--- src/rtl/axis_nway_alu_pkg.sv ---
// Shared definitions for the N-way AXI-Stream join ALU: op encodings and
// the width rule for the carry-preserving ADD accumulator.
package axis_nway_alu_pkg;

    typedef enum logic [1:0] {
        OP_ADD = 2'b00,
        OP_MAX = 2'b01,
        OP_MIN = 2'b10,
        OP_XOR = 2'b11
    } op_e;

    // Summing num_ch words of data_w bits never needs more than clog2(num_ch) extra bits.
    function automatic int add_sum_width(input int data_w, input int num_ch);
        return data_w + $clog2(num_ch);
    endfunction

endpackage

--- src/rtl/axis_result_fifo.sv ---
// Result buffer: power-of-two circular FIFO, valid/ready on both sides,
// head word driven straight from storage registers.
module axis_result_fifo #(
    parameter int W          = 32,
    parameter int FIFO_DEPTH = 4
) (
    input  logic         clk,
    input  logic         rst_n,
    input  logic         i_valid,
    output logic         o_ready,
    input  logic [W-1:0] i_data,
    output logic         o_valid,
    input  logic         i_ready,
    output logic [W-1:0] o_data,
    output logic         o_full
);
    localparam int PTR_W = $clog2(FIFO_DEPTH);
    localparam int CNT_W = PTR_W + 1;

    logic [W-1:0]     r_mem [FIFO_DEPTH];
    logic [PTR_W-1:0] r_wr_ptr;
    logic [PTR_W-1:0] r_rd_ptr;
    logic [CNT_W-1:0] r_count;
    logic             w_push;
    logic             w_pop;

    assign o_full  = (r_count == CNT_W'(FIFO_DEPTH));
    assign o_ready = ~o_full;
    assign o_valid = (r_count != '0);
    assign o_data  = r_mem[r_rd_ptr];

    // A full FIFO refuses the push even when the head is popped in the same cycle.
    assign w_push = i_valid & ~o_full;
    assign w_pop  = o_valid & i_ready;

    always_ff @(posedge clk or negedge rst_n) begin
        if (!rst_n) begin
            r_wr_ptr <= '0;
            r_rd_ptr <= '0;
            r_count  <= '0;
            for (int i = 0; i < FIFO_DEPTH; i++) begin
                r_mem[i] <= '0;
            end
        end else begin
            if (w_push) begin
                r_mem[r_wr_ptr] <= i_data;
                r_wr_ptr        <= r_wr_ptr + 1'b1;
            end
            if (w_pop) begin
                r_rd_ptr <= r_rd_ptr + 1'b1;
            end
            case ({w_push, w_pop})
                2'b10:   r_count <= r_count + 1'b1;
                2'b01:   r_count <= r_count - 1'b1;
                default: r_count <= r_count;
            endcase
        end
    end

endmodule

--- src/rtl/axis_nway_alu.sv ---
// N-way AXI-Stream join ALU: one beat from every slave channel is reduced
// (ADD/MAX/MIN/XOR) into a single buffered master result.
module axis_nway_alu
    import axis_nway_alu_pkg::*;
#(
    parameter int TDATA_WIDTH_BYTES = 4,
    parameter int NUM_CH            = 2,
    parameter int FIFO_DEPTH        = 4,
    parameter bit SATURATE          = 1'b0
) (
    input  logic                                 aclk,
    input  logic                                 resetn,
    input  logic [1:0]                           op,
    input  logic [NUM_CH-1:0]                    s_axis_tvalid,
    output logic [NUM_CH-1:0]                    s_axis_tready,
    input  logic [NUM_CH*8*TDATA_WIDTH_BYTES-1:0] s_axis_tdata,
    output logic                                 m_axis_tvalid,
    input  logic                                 m_axis_tready,
    output logic [8*TDATA_WIDTH_BYTES-1:0]       m_axis_tdata,
    output logic                                 overflow,
    input  logic                                 clr_overflow,
    output logic [31:0]                          xfer_count
);
    localparam int W     = 8 * TDATA_WIDTH_BYTES;
    localparam int SUM_W = add_sum_width(W, NUM_CH);

    logic             r_active;
    logic             r_overflow;
    logic [31:0]      r_xfer_count;
    logic             w_all_valid;
    logic             w_accept;
    logic             w_fifo_ready;
    logic             w_fifo_full;
    logic             w_carry;
    logic             w_is_add;
    logic [SUM_W-1:0] w_sum;
    logic [W-1:0]     w_chan;
    logic [W-1:0]     w_max;
    logic [W-1:0]     w_min;
    logic [W-1:0]     w_xor;
    logic [W-1:0]     w_result;

    // Handshake: a beat moves on a channel when valid & ready are both high at
    // the rising edge; all slave readies are one shared join signal that never
    // looks at m_axis_tready, and valid/data are held stable until accepted.
    assign w_all_valid   = &s_axis_tvalid;
    assign w_accept      = w_all_valid & w_fifo_ready & ~w_fifo_full & r_active;
    assign s_axis_tready = {NUM_CH{w_accept}};

    // Holds off acceptance until the first edge after reset release.
    always_ff @(posedge aclk or negedge resetn) begin
        if (!resetn) begin
            r_active <= 1'b0;
        end else begin
            r_active <= 1'b1;
        end
    end

    always_comb begin
        w_sum  = '0;
        w_max  = '0;
        w_min  = '1;
        w_xor  = '0;
        w_chan = '0;
        for (int k = 0; k < NUM_CH; k++) begin
            w_chan = s_axis_tdata[k*W +: W];
            w_sum  = w_sum + SUM_W'(w_chan);
            if (w_chan > w_max) w_max = w_chan;
            if (w_chan < w_min) w_min = w_chan;
            w_xor  = w_xor ^ w_chan;
        end
    end

    assign w_carry  = |w_sum[SUM_W-1:W];
    assign w_is_add = (op == OP_ADD);

    always_comb begin
        w_result = '0;
        case (op_e'(op))
            OP_ADD:  w_result = (SATURATE && w_carry) ? '1 : w_sum[W-1:0];
            OP_MAX:  w_result = w_max;
            OP_MIN:  w_result = w_min;
            OP_XOR:  w_result = w_xor;
            default: w_result = '0;
        endcase
    end

    axis_result_fifo #(
        .W          (W),
        .FIFO_DEPTH (FIFO_DEPTH)
    ) u_fifo (
        .clk     (aclk),
        .rst_n   (resetn),
        .i_valid (w_accept),
        .o_ready (w_fifo_ready),
        .i_data  (w_result),
        .o_valid (m_axis_tvalid),
        .i_ready (m_axis_tready),
        .o_data  (m_axis_tdata),
        .o_full  (w_fifo_full)
    );

    // A new carry outranks a clear arriving in the same cycle.
    always_ff @(posedge aclk or negedge resetn) begin
        if (!resetn) begin
            r_overflow <= 1'b0;
        end else if (w_accept && w_is_add && w_carry) begin
            r_overflow <= 1'b1;
        end else if (clr_overflow) begin
            r_overflow <= 1'b0;
        end
    end

    always_ff @(posedge aclk or negedge resetn) begin
        if (!resetn) begin
            r_xfer_count <= '0;
        end else if (m_axis_tvalid && m_axis_tready) begin
            r_xfer_count <= r_xfer_count + 32'd1;
        end
    end

    assign overflow   = r_overflow;
    assign xfer_count = r_xfer_count;

endmodule

--- config.mk ---
export PLATFORM = asap7
export DESIGN_NAME = axis_nway_alu
export DESIGN_NICKNAME = d
export VERILOG_FILES = /design/src/rtl/axis_nway_alu_pkg.sv /design/src/rtl/axis_result_fifo.sv /design/src/rtl/axis_nway_alu.sv
export SDC_FILE = /design/constraint.sdc
export NUM_CORES = 1
export LEC_CHECK = 0
export ABC_AREA = 1
export BUFFER_PORTS_ARGS = -buffer_cell BUFx4_ASAP7_75t_R
export CAP_MARGIN = 15
export CORE_UTILIZATION = 55
export CORNER = TC
export CTS_BUF_LIST = BUFx4_ASAP7_75t_R BUFx8_ASAP7_75t_R BUFx16f_ASAP7_75t_R
export DETAILED_ROUTE_END_ITERATION = 8
export GPL_TIMING_DRIVEN = 0
export HOLD_SLACK_MARGIN = 12.0
export PLACE_DENSITY = 0.83
export SLEW_MARGIN = 20
export SYNTH_ARGS = -nofsm -noshare
export SYNTH_HDL_FRONTEND = slang
export SYNTH_SLANG_ARGS = --single-unit
--- constraint.sdc ---
# times in ps, capacitances in fF
create_clock -name aclk -period 380 [get_ports aclk]
set_input_delay 76 -clock aclk [delete_from_list [all_inputs] [get_ports aclk]]
set_output_delay 76 -clock aclk [all_outputs]
set_load 0.5 [all_outputs]
## Yosys cells after proc, flatten, opt, wreduce, memory -nomap -nowiden

Index checks and enable logic that the tools add are counted.

- Output and inout bits: 68
- Bits in registers: 169

- Equality and inequality tests: 6
- Add/sub/neg operators: 6
- Reduce and logical (&&, ||, !) cells: 9
- Mux-type cells: 14
- Magnitude comparators: 7
- Bitwise operators: 9

Operators with widths:

| cell | count |
|---|---|
| $mux 32 | 7 |
| $bwmux 128 | 1 |
| $pmux 32 s4 | 1 |
| $bmux 32 s2 | 1 |
| $demux 32 s2 | 1 |
| $add 32x32->33 | 1 |
| $add 32x1->32 const B | 1 |
| $gt 32x1->1 const B | 1 |
| $gt 32x32->1 | 1 |
| $lt 32x32->1 | 1 |
| $lt 32x32->1 const B | 1 |
| $xor 32x32->32 | 1 |
| $eq 2x2->1 const B | 3 |
| $ge 3x3->1 const B | 2 |
| $not 2->3 | 2 |
| $pmux 3 s2 | 1 |
| $and 1x1->1 | 5 |
| $add 2x1->2 const B | 2 |
| $eq 2x1->1 const B | 2 |
| $logic_and 1x1->1 | 4 |
| $reduce_bool 2->1 | 2 |
| $add 3x1->3 const B | 1 |
| $eq 3x3->1 const B | 1 |
| $lt 3x1->1 const B | 1 |
| 6 further kinds | 7 |

## Logic depth before layout (Yosys ltp)

Gate-level depths: netlist of run 1.

- Depth after elaboration: 8
- Mapped depth: 16
- Gate-level depth less buffers: 15

## Cells and area by module

From an unflattened synthesis of run 1, not the netlist that was laid out.

- Cells, all modules: 1712
- Area total of the unflattened synthesis: 209.573 um^2

By module, submodules not included:

| module | times used | cells each | area an instance (um^2) |
|---|---|---|---|
| axis_result_fifo | 1 | 735 | 106.478 |
| axis_nway_alu | 1 | 977 | 103.095 |

## Least setup slack after synthesis of run 1

No wires, ideal clock.

- Path kind: input to register
- Start point: input port s_axis_tdata[32]
- End point: register u_fifo.r_mem[120] (netlist name)
- Stages on the path: 14
- Data arrival time: 374.3 ps
- Setup time: 28.5 ps
- Slack: -22.8 ps
- Required time: 351.5 ps
- Path through: BUFx2 -> NAND2x1 -> INVx1 -> FAx1 -> INVx1 -> NAND2x1 -> AOI21x1 -> AOI21x1 -> NOR2x1 -> NOR2x1 -> XOR2x2 -> OAI21x1 -> AOI211x1 -> AOI21x1

- Longest elaborated chain between the ends: 4
- Elaborated cells on any way between the ends: 7

RTL lines:

| what | line | text |
|---|---|---|
| start: declaration | axis_nway_alu.sv:16 | `input logic [NUM_CH*8*TDATA_WIDTH_BYTES-1:0] s_axis_tdata,` |
| $lt 32x32->1 or $gt 32x32->1 (tied branches) | axis_nway_alu.sv:69, axis_nway_alu.sv:68 |  |
| $mux 32, on equally long branches | axis_nway_alu.sv:69, axis_nway_alu.sv:68 |  |
| $pmux 32 s4 (*) | axis_nway_alu.sv:79 | `case (op_e'(op))` |
| $bwmux 128 (*) | axis_result_fifo.sv:46 | `r_mem[r_wr_ptr] <= i_data;` |
| end signal: indexed assignment | axis_result_fifo.sv:46 |  |
| end: declaration | axis_result_fifo.sv:20 | `logic [W-1:0] r_mem [FIFO_DEPTH];` |

Mark *: on every way between the ends. The rest lies on a longest branch, timed or not.
A chain may end at the register's enable or synchronous reset.

## Final worst setup path of run 1

- Start point: register u_fifo.r_rd_ptr[0]
- End point: output port m_axis_tdata[11]

- Longest elaborated chain between the ends: 4

RTL lines:

| what | line | text |
|---|---|---|
| start: declaration | axis_result_fifo.sv:22 | `logic [PTR_W-1:0] r_rd_ptr;` |
| start signal: assignment | axis_result_fifo.sv:50 | `r_rd_ptr <= r_rd_ptr + 1'b1;` |
| $not 2->3 (implied by the code) | axis_result_fifo.sv:30 | `assign o_data = r_mem[r_rd_ptr];` |
| $bmux 32 s2 | axis_result_fifo.sv:30 |  |
| $mux 32 (implied by the code) (2 in series) | axis_result_fifo.sv:30 |  |
| end: declaration | axis_nway_alu.sv:19 | `output logic [8*TDATA_WIDTH_BYTES-1:0] m_axis_tdata,` |

No other way between the ends. The select of a mux whose other input is x is not followed.

==> results of run 1 <==
where the power goes:
part | switching [mW] | internal [mW]
combinational | 0.838 | 0.930
clock | 0.226 | 0.363
sequential | 0.130 | 0.852
total | 1.19 | 2.14
cells in the final DEF, fill, tap and decap left out, drive strengths merged, types with 40 or more instances in the layout:
cell and count:
BUF 258, DFFASRHQN 169, INV 199, AND2 139, OR2 40, AO21 179, TIEHI 170, OAI21 145
NAND2 241, AOI21 193, NOR2 142, XOR2 60
path summary, 6_finish.rpt:
kind	start	to	slack, ps
setup / recovery	u_fifo.r_rd_ptr[0]	m_axis_tdata[11]	-24
hold / removal	s_axis_tdata[35]	u_fifo.r_mem[99]	20
setup reg to reg	xfer_count[5]	xfer_count[29]	20
hold reg to reg	xfer_count[16]	xfer_count[16]	58
max in group asynchronous	resetn	u_fifo.r_mem[49]	253
min in group asynchronous	resetn	xfer_count[3]	27
area by class of cell:
| type | instances | share of cell area |
|---|---|---|
| Buffer | 89 | 0.04032 |
| Clock buffer | 24 | 0.02505 |
| Clock inverter | 8 | 0.002950 |
| Inverter | 191 | 0.03384 |
| Multi-Input combinational cell | 1289 | 0.5343 |
| Sequential cell | 169 | 0.2542 |
| Tap cell | 144 | 0.01666 |
| Tie cell | 170 | 0.02950 |
| Timing Repair Buffer | 145 | 0.06322 |
worst reg2reg max path, stage by stage (launching register included):
cell,delay (ps)
DFFASRHQNx1,76
NOR2x1,22
AND3x1,31
AND4x1,47
AND3x1,41
AND4x1,33
BUFx2,34
AND3x1,34
XOR2x2,23
timing repair:
item,in CTS,in global routing
setup endpoints to repair,34,94
hold buffers,7,0
endpoints found under the hold margin,39,0
gates resized for setup,66,10
pin swaps,9,13
gates cloned,3,0
setup buffers,6,5
layer usage:
metal | up-vias | GRT usage | part of all wire
M1 | 6118 | - | -
M2 | 8883 | 0.2989 | 0.34
M3 | 1133 | 0.2763 | 0.52
M4 | 117 | 0.02673 | 0.11
M5 | 4 | 0.02522 | 0.023
M6 | 0 | 0 | 0
M7 | - | 0 | 0
state kept, by name, summed over array words and instances, names as in the netlist:
register / flops
overflow: 1
r_active: 1
u_fifo.r_count: 3
u_fifo.r_mem: 128
u_fifo.r_rd_ptr: 2
u_fifo.r_wr_ptr: 2
xfer_count: 32
logic make-up after synthesis:
group                    count (synthesis)  synth area share
buffers and inverters                  281           0.07257
AND/OR/NAND/NOR                        632            0.2707
flip-flops                             169            0.2997
AO/OA/AOI/OAI                          561            0.2864
other                                    1         0.0002046
XOR/XNOR                                81           0.06091
adder cells (fa/ha/maj)                 15          0.009548
through the flow:
| step | cells | util |
|---|---|---|
| 3_3_place_gp | 2174 | 0.6282 |
| 4_1_cts | 2224 | 0.6578 |
| 6_report | 2229 | 0.6596 |
| 2_1_floorplan | 1909 | - |
| 5_1_grt | 2229 | 0.6596 |
| 3_5_place_dp | 2177 | 0.6314 |
==> flow_metrics.py, run 1 <==
metrics = {
    "detailed_routing": {
        "routed_wl_um": 5000,
        "routedLengthm2_um": 1692,
        "vias": 16260,
        "dr_wl_m3_um": 2619,
        "drt-vias-per-instance": 7.293,
        "drc": 0,
        "drt_first_pass_iters": 4,
        "m4_length_um": 574,
        "routedWlPerCell_um": 2.243,
        "drt-initial-drc-count": 261,
        "postRouteAntennaNets": 0,
    },
    "logic_synthesis": {
        "yosys.area.top_type": "DFFASRHQNx1",
        "synth_seq_cells": 169,
        "yosysMostFrequentCell": "NAND2x1",
        "synth_top_area_share": 0.2997,
        "synth.distinct_cells": 37,
        "post_synth_inst_count": 1740,
        "ys_warn_count": 1,
        "netlist_area_um2": 213.8,
        "synthFlopType": "DFFASRHQNx1",
        "synth.area.top_cells": "DFFASRHQNx1 (30%), AOI21x1 (11%), NAND2x1 (9.5%)",
        "asyncSetResetFlopFracSynth": 1.000,
        "seq_area_frac_synth": 0.2997,
        "synthTopCellsByCount": "NAND2x1 (233), AOI21x1 (193), INVx1 (185)",
        "syn_avg_cell_area_um2": 0.1229,
    },
    "final_layout": {
        "num-nets-final": 2145,
        "multi_input_area_um2": 134.7,
        "antennaDiodeCount": 0,
        "register_area_um2": 64.06,
        "nFillCells": 1932,
        "stdcell_area_um2": 252.1,
        "drive_gt1_frac": 0.2796,
        "synthToLayoutAreaGrowth_pct": 17.91,
    },
    "critical_path": {
        "cp-end-kind": "output port",
        "crit_fanout": 7,
        "crit_arrival_ps": 328,
        "critPathTopFamily": "buffers and inverters",
        "cpPeakStageDelay_ps": 74,
        "cp.depth": 6,
        "crit_buf_inv": 3,
        "cp.required_ps": 304,
        "cp_slowest_cell": "DFFASRHQNx1",
        "reg2reg_depth": 8,
        "start_kind": "register",
        "path_class": "reg2out",
        "crit_chain": "BUFx6f > BUFx6f > AO21x1 > AO21x1 > NAND2x1 > BUFx4f",
    },
    "place": {
        "pre_cts_slack_ps": -99.90,
        "postPlaceCellArea_um2": 241.3,
        "dp_hpwl_um": 4005,
        "place_congestion": 0.6310,
        "io_buffers": 121,
    },
    "run_status": {
        "outcome": "complete, but fails checks",
        "violations": "negative setup slack",
    },
    "timing": {
        "rsz0062_at_grt": "true",
        "fin_ws_ps": -23.99,
        "fin_skew_ps": 9.998,
        "finalCritPeriodShare": 1.063,
        "whs_ps": 19.70,
        "setup_viol": 32,
        "tns_ps": -563.0,
        "slew_viol_final": 0,
        "post-route-min-period_ps": 404.0,
        "fmax_mhz": 2475,
        "slew_headroom": 0.4707,
        "max_slew.worst_pin.slew_ps": 169.4,
        "final_hold_viol_count": 0,
    },
    "grt": {
        "grt_pass1_vias": 15020,
        "grt_pass1_wl_um": 7864,
        "grtUsageTotal": 0.1293,
        "grt_overflow": 0,
        "grt_start_max_net_pins": 52,
    },
    "floorplanning": {
        "core_um2": 382.1,
        "die_h_um": 21.71,
        "initial_core_util": 0.5594,
        "die_area_um2": 471.5,
        "row_count": 72,
        "die-width_um": 21.71,
        "io_pins": 140,
    },
    "clock_tree": {
        "cts_buffers": 17,
        "cts_tree": "built",
        "cts_sinks": 169,
        "clk_pin_slew_ps": 15,
        "cts.path.max_buffers": 2,
        "htreeDepth": 4,
        "clk-insertion-delay-late_ps": 111,
        "root_buffer": "BUFx4",
    },
    "worst_hold_path": {
        "min_path_cells": 5,
        "min_path_type": "in2reg",
    },
    "power_and_ir_drop": {
        "ir_drop_uv": 6360,
        "powerDensity_nw_per_um2": 13240,
        "power_leakage_nw": 186.8,
        "power_mw": 3.338,
    },
    "run": {
        "maxCapViolCount": 0,
    },
}
(Power assumes the default switching activity.)
==> inputs of run 2 (changes only) <==
--- a/config.mk
+++ b/config.mk
@@ -8,14 +8,15 @@
 export ABC_AREA = 1
 export BUFFER_PORTS_ARGS = -buffer_cell BUFx4_ASAP7_75t_R
 export CAP_MARGIN = 15
-export CORE_UTILIZATION = 55
+export CORE_UTILIZATION = 35
 export CORNER = TC
 export CTS_BUF_LIST = BUFx4_ASAP7_75t_R BUFx8_ASAP7_75t_R BUFx16f_ASAP7_75t_R
 export DETAILED_ROUTE_END_ITERATION = 8
 export GPL_TIMING_DRIVEN = 0
-export HOLD_SLACK_MARGIN = 12.0
-export PLACE_DENSITY = 0.83
+export PLACE_DENSITY = 0.59
 export SLEW_MARGIN = 20
 export SYNTH_ARGS = -nofsm -noshare
 export SYNTH_HDL_FRONTEND = slang
+export SYNTH_HIERARCHICAL = 1
+export SYNTH_MINIMUM_KEEP_SIZE = 0
 export SYNTH_SLANG_ARGS = --single-unit
==> run 2 against run 1 <==
The run now ends clean; count of clock-buffer cells in the layout is 5 lower; worst hold slack worse by 11 ps; combinational power hardly changed; largest cell class unchanged; sequential power hardly changed; non-clock buffer count is 69 higher; sequential cell count stayed put; critical endpoint is now u_fifo/r_mem[56]; synthesized cell count is 1.6% lower.
==> flow_metrics.py, run 2 <==
metrics = {
    "run_status": {
        "outcome": "finished, final reports clean",
    },
    "logic_synthesis": {
        "synth_top_area_share": 0.3057,
        "post_synth_inst_count": 1712,
        "synth_xor_area_frac": 0.05663,
        "asyncSetResetFlopFracSynth": 1.000,
        "synth_seq_cells": 169,
        "yosysMostFrequentCell": "NAND2x1",
        "yosys.area.top_type": "DFFASRHQNx1",
        "syn_avg_cell_area_um2": 0.1224,
        "seq_area_frac_synth": 0.3057,
        "synth-compound-area-share": 0.2795,
        "synth.distinct_cells": 44,
        "netlist_area_um2": 209.6,
        "synthAdderAreaFrac": 0.01037,
        "synthTopCellsByCount": "NAND2x1 (265), INVx1 (263), OAI21x1 (234)",
        "yosys.area_share.simple": 0.2489,
        "synth.area.top_cells": "DFFASRHQNx1 (31%), OAI21x1 (13%), NAND2x1 (11%)",
        "synthFlopType": "DFFASRHQNx1",
        "synth_comb_area_leader": "compound AO/OA/AOI/OAI gates",
        "ys_warn_count": 33,
    },
    "critical_path": {
        "cp.depth": 15,
        "crit_chain": "BUFx4 > XNOR2x2 > INVx3 > OR3x1 > NOR2x1 > NAND3x2 > OAI21x1 > NAND2x2 > INVx4 > BUFx12f > NAND2x2 > AO21x1 > NAND2x2 > INVx2 > OAI21x1",
        "reg2reg_from": "u_fifo/r_count[0]",
        "reg2reg_to": "xfer_count[22]",
        "crit_buf_inv": 5,
        "crit_fanout": 6,
        "cp.required_ps": 431,
        "cp_slowest_cell": "XNOR2x2",
        "cp-end-kind": "register",
        "startpoint": "s_axis_tdata[56]",
        "r2r_slack_ps": 12,
        "cpPeakStageDelay_ps": 36,
        "critPathTopFamily": "simple AND/OR/NAND/NOR gates",
        "start_kind": "input pin",
        "crit_arrival_ps": 429,
        "path_class": "in2reg",
        "reg2reg_depth": 14,
        "cp_common_cell": "NAND2x2",
        "endpoint": "u_fifo/r_mem[56]",
    },
    "power_and_ir_drop": {
        "internal-power_mw": 2.035,
        "ir_drop_uv": 5155,
        "clkPwrFrac": 0.172,
        "power_mw": 3.311,
        "powerDensity_nw_per_um2": 12790,
        "power.switching_mw": 1.275,
        "power_leakage_nw": 205.0,
        "p_comb_frac": 0.531,
        "p_sw_frac": 0.3852,
        "seqPwrFrac": 0.297,
    },
    "final_layout": {
        "fin_cells": 2315,
        "drive_gt1_frac": 0.3044,
        "final_common_cell": "NAND2x1",
        "largest_register_ffs": 128,
        "antennaDiodeCount": 0,
        "final_cell_mix": "NAND2x1 (244), OAI21x1 (234), INVx1 (221)",
        "num-nets-final": 2195,
        "stdcell_area_um2": 258.9,
        "synthToLayoutAreaGrowth_pct": 23.54,
        "top_register": "u_fifo/r_mem",
        "nFillCells": 3066,
    },
    "timing": {
        "max_slew.worst_pin.slew_ps": 112.0,
        "slew_viol_final": 0,
        "final_hold_viol_count": 0,
        "setup_viol": 0,
        "finalCritPeriodShare": 0.9946,
        "fin_skew_ps": 6.635,
        "rsz0062_at_grt": "true",
        "slew_headroom": 0.6499,
        "fmax_mhz": 2646,
        "post-route-min-period_ps": 377.9,
        "tns_ps": 0,
    },
    "place": {
        "place_congestion": 0.5625,
        "placed_cells": 2196,
        "dp_hpwl_um": 4199,
        "io_buffers": 133,
        "postPlaceCellArea_um2": 238.8,
    },
    "clock_tree": {
        "cts_tree": "built",
        "clk_pin_slew_ps": 16,
        "clk-insertion-delay-late_ps": 79,
        "root_buffer": "BUFx8",
        "cts_sinks": 169,
        "htreeDepth": 4,
        "cts_buffers": 17,
        "cts.path.max_buffers": 2,
    },
    "detailed_routing": {
        "routedWlPerCell_um": 2.342,
        "drt_first_pass_iters": 3,
        "drt-vias-per-instance": 6.967,
        "vias": 16130,
        "drc": 0,
        "routed_wl_um": 5422,
        "postRouteAntennaNets": 0,
        "drt-initial-drc-count": 190,
    },
    "floorplanning": {
        "io_pins": 140,
        "die-width_um": 26.47,
        "initial_core_util": 0.3533,
        "die_h_um": 26.47,
        "row_count": 90,
        "die_area_um2": 700.6,
        "core_um2": 593.1,
    },
    "grt": {
        "grt_pass1_vias": 14830,
        "grt_overflow": 0,
        "grtUsageTotal": 0.09341,
        "grt_start_max_net_pins": 54,
        "grt_pass1_wl_um": 8208,
    },
    "run": {
        "maxCapViolCount": 0,
    },
    "worst_hold_path": {
        "min_path_type": "in2async",
    },
}
[run 2: cells by family after synthesis]
kind of cell	count (synthesis)
simple gates	555
compound gates	549
buf+inv	347
flops	169
xor+xnor	74
fa+ha+maj	16
other cells	2
[run 2: area by class of cell]
class / count / area, um2 / area share
inverters: 267 / 12.50 / 0.04826
clock inverters: 13 / 1.166 / 0.004505
repair buffers: 226 / 24.09 / 0.09303
clock buffers: 19 / 5.657 / 0.02185
multi-input cells: 1194 / 127.5 / 0.4926
flip-flops and latches: 169 / 64.06 / 0.2474
well taps: 180 / 5.249 / 0.02027
tie cells: 170 / 7.436 / 0.02872
plain buffers: 77 / 11.21 / 0.04330
[run 2: power groups by stage]
stage	clock, mW	sequential (mW)	combinational, mW
3_5_place_dp	0	1.00	1.61
5_1_grt	0.591	0.999	1.84
3_3_place_gp	0	0.996	1.60
6_report	0.569	0.984	1.76
2_1_floorplan	0	0.978	1.19
4_1_cts	0.575	0.984	1.70
[run 2: timing repair]
item / in CTS / in global routing
pin swaps: 46 / 82
gates cloned: 3 / 2
hold buffers: 1 / 0
setup buffers: 50 / 34
endpoints found under the setup margin: 172 / 145
endpoints found under the hold margin: 22 / 0
gates resized for setup: 72 / 71
[run 2: metrics by stage]
step                      setup slack (ps)    util  hold slack (ps)
after floorplan                     -38.50       -            53.87
after global placement              -119.4  0.4004            55.32
after detailed placement            -124.2  0.4027            55.82
after CTS                         0.006856  0.4275            8.301
after global routing                -3.695  0.4365            5.929
final                                2.063  0.4365            8.990
[run 2: worst reg2reg max path, stage delays in order (launching register included)]
cell	delay, ps
DFFASRHQNx1	62
AND2x4	26
NAND2x2	10
AND2x4	23
NAND2x2	15
NOR2x2	14
AND3x4	33
NAND2x2	14
NOR2x1	14
AND3x2	29
NAND3x2	31
NOR3x2	30
NAND2x1	23
INVx1	12
NOR2x1	11
[run 2: how the worst min path moves through the flow]
stage / from / slack (ps) / endpoint / depth (start not counted)
after global placement: u_fifo/r_mem[119] / 55 / u_fifo/r_mem[119] / 1
after CTS: resetn / 8 / u_fifo/r_mem[5] / 2
after floorplan: u_fifo/r_mem[100] / 54 / u_fifo/r_mem[100] / 1
final: resetn / 9 / u_fifo/r_mem[5] / 2
after detailed placement: u_fifo/r_mem[116] / 56 / u_fifo/r_mem[116] / 1
after global routing: resetn / 6 / u_fifo/r_mem[70] / 2
[run 2: routing by layer]
metal / global-route usage / routed length [um] / vias to the layer above
M4: 0.01747 / 466 / 105
M1: - / - / 6121
M6: 0 / 0 / 0
M7: 0 / 0 / -
M5: 0.01743 / 108 / 0
M3: 0.1934 / 2700 / 838
M2: 0.2248 / 2148 / 9064
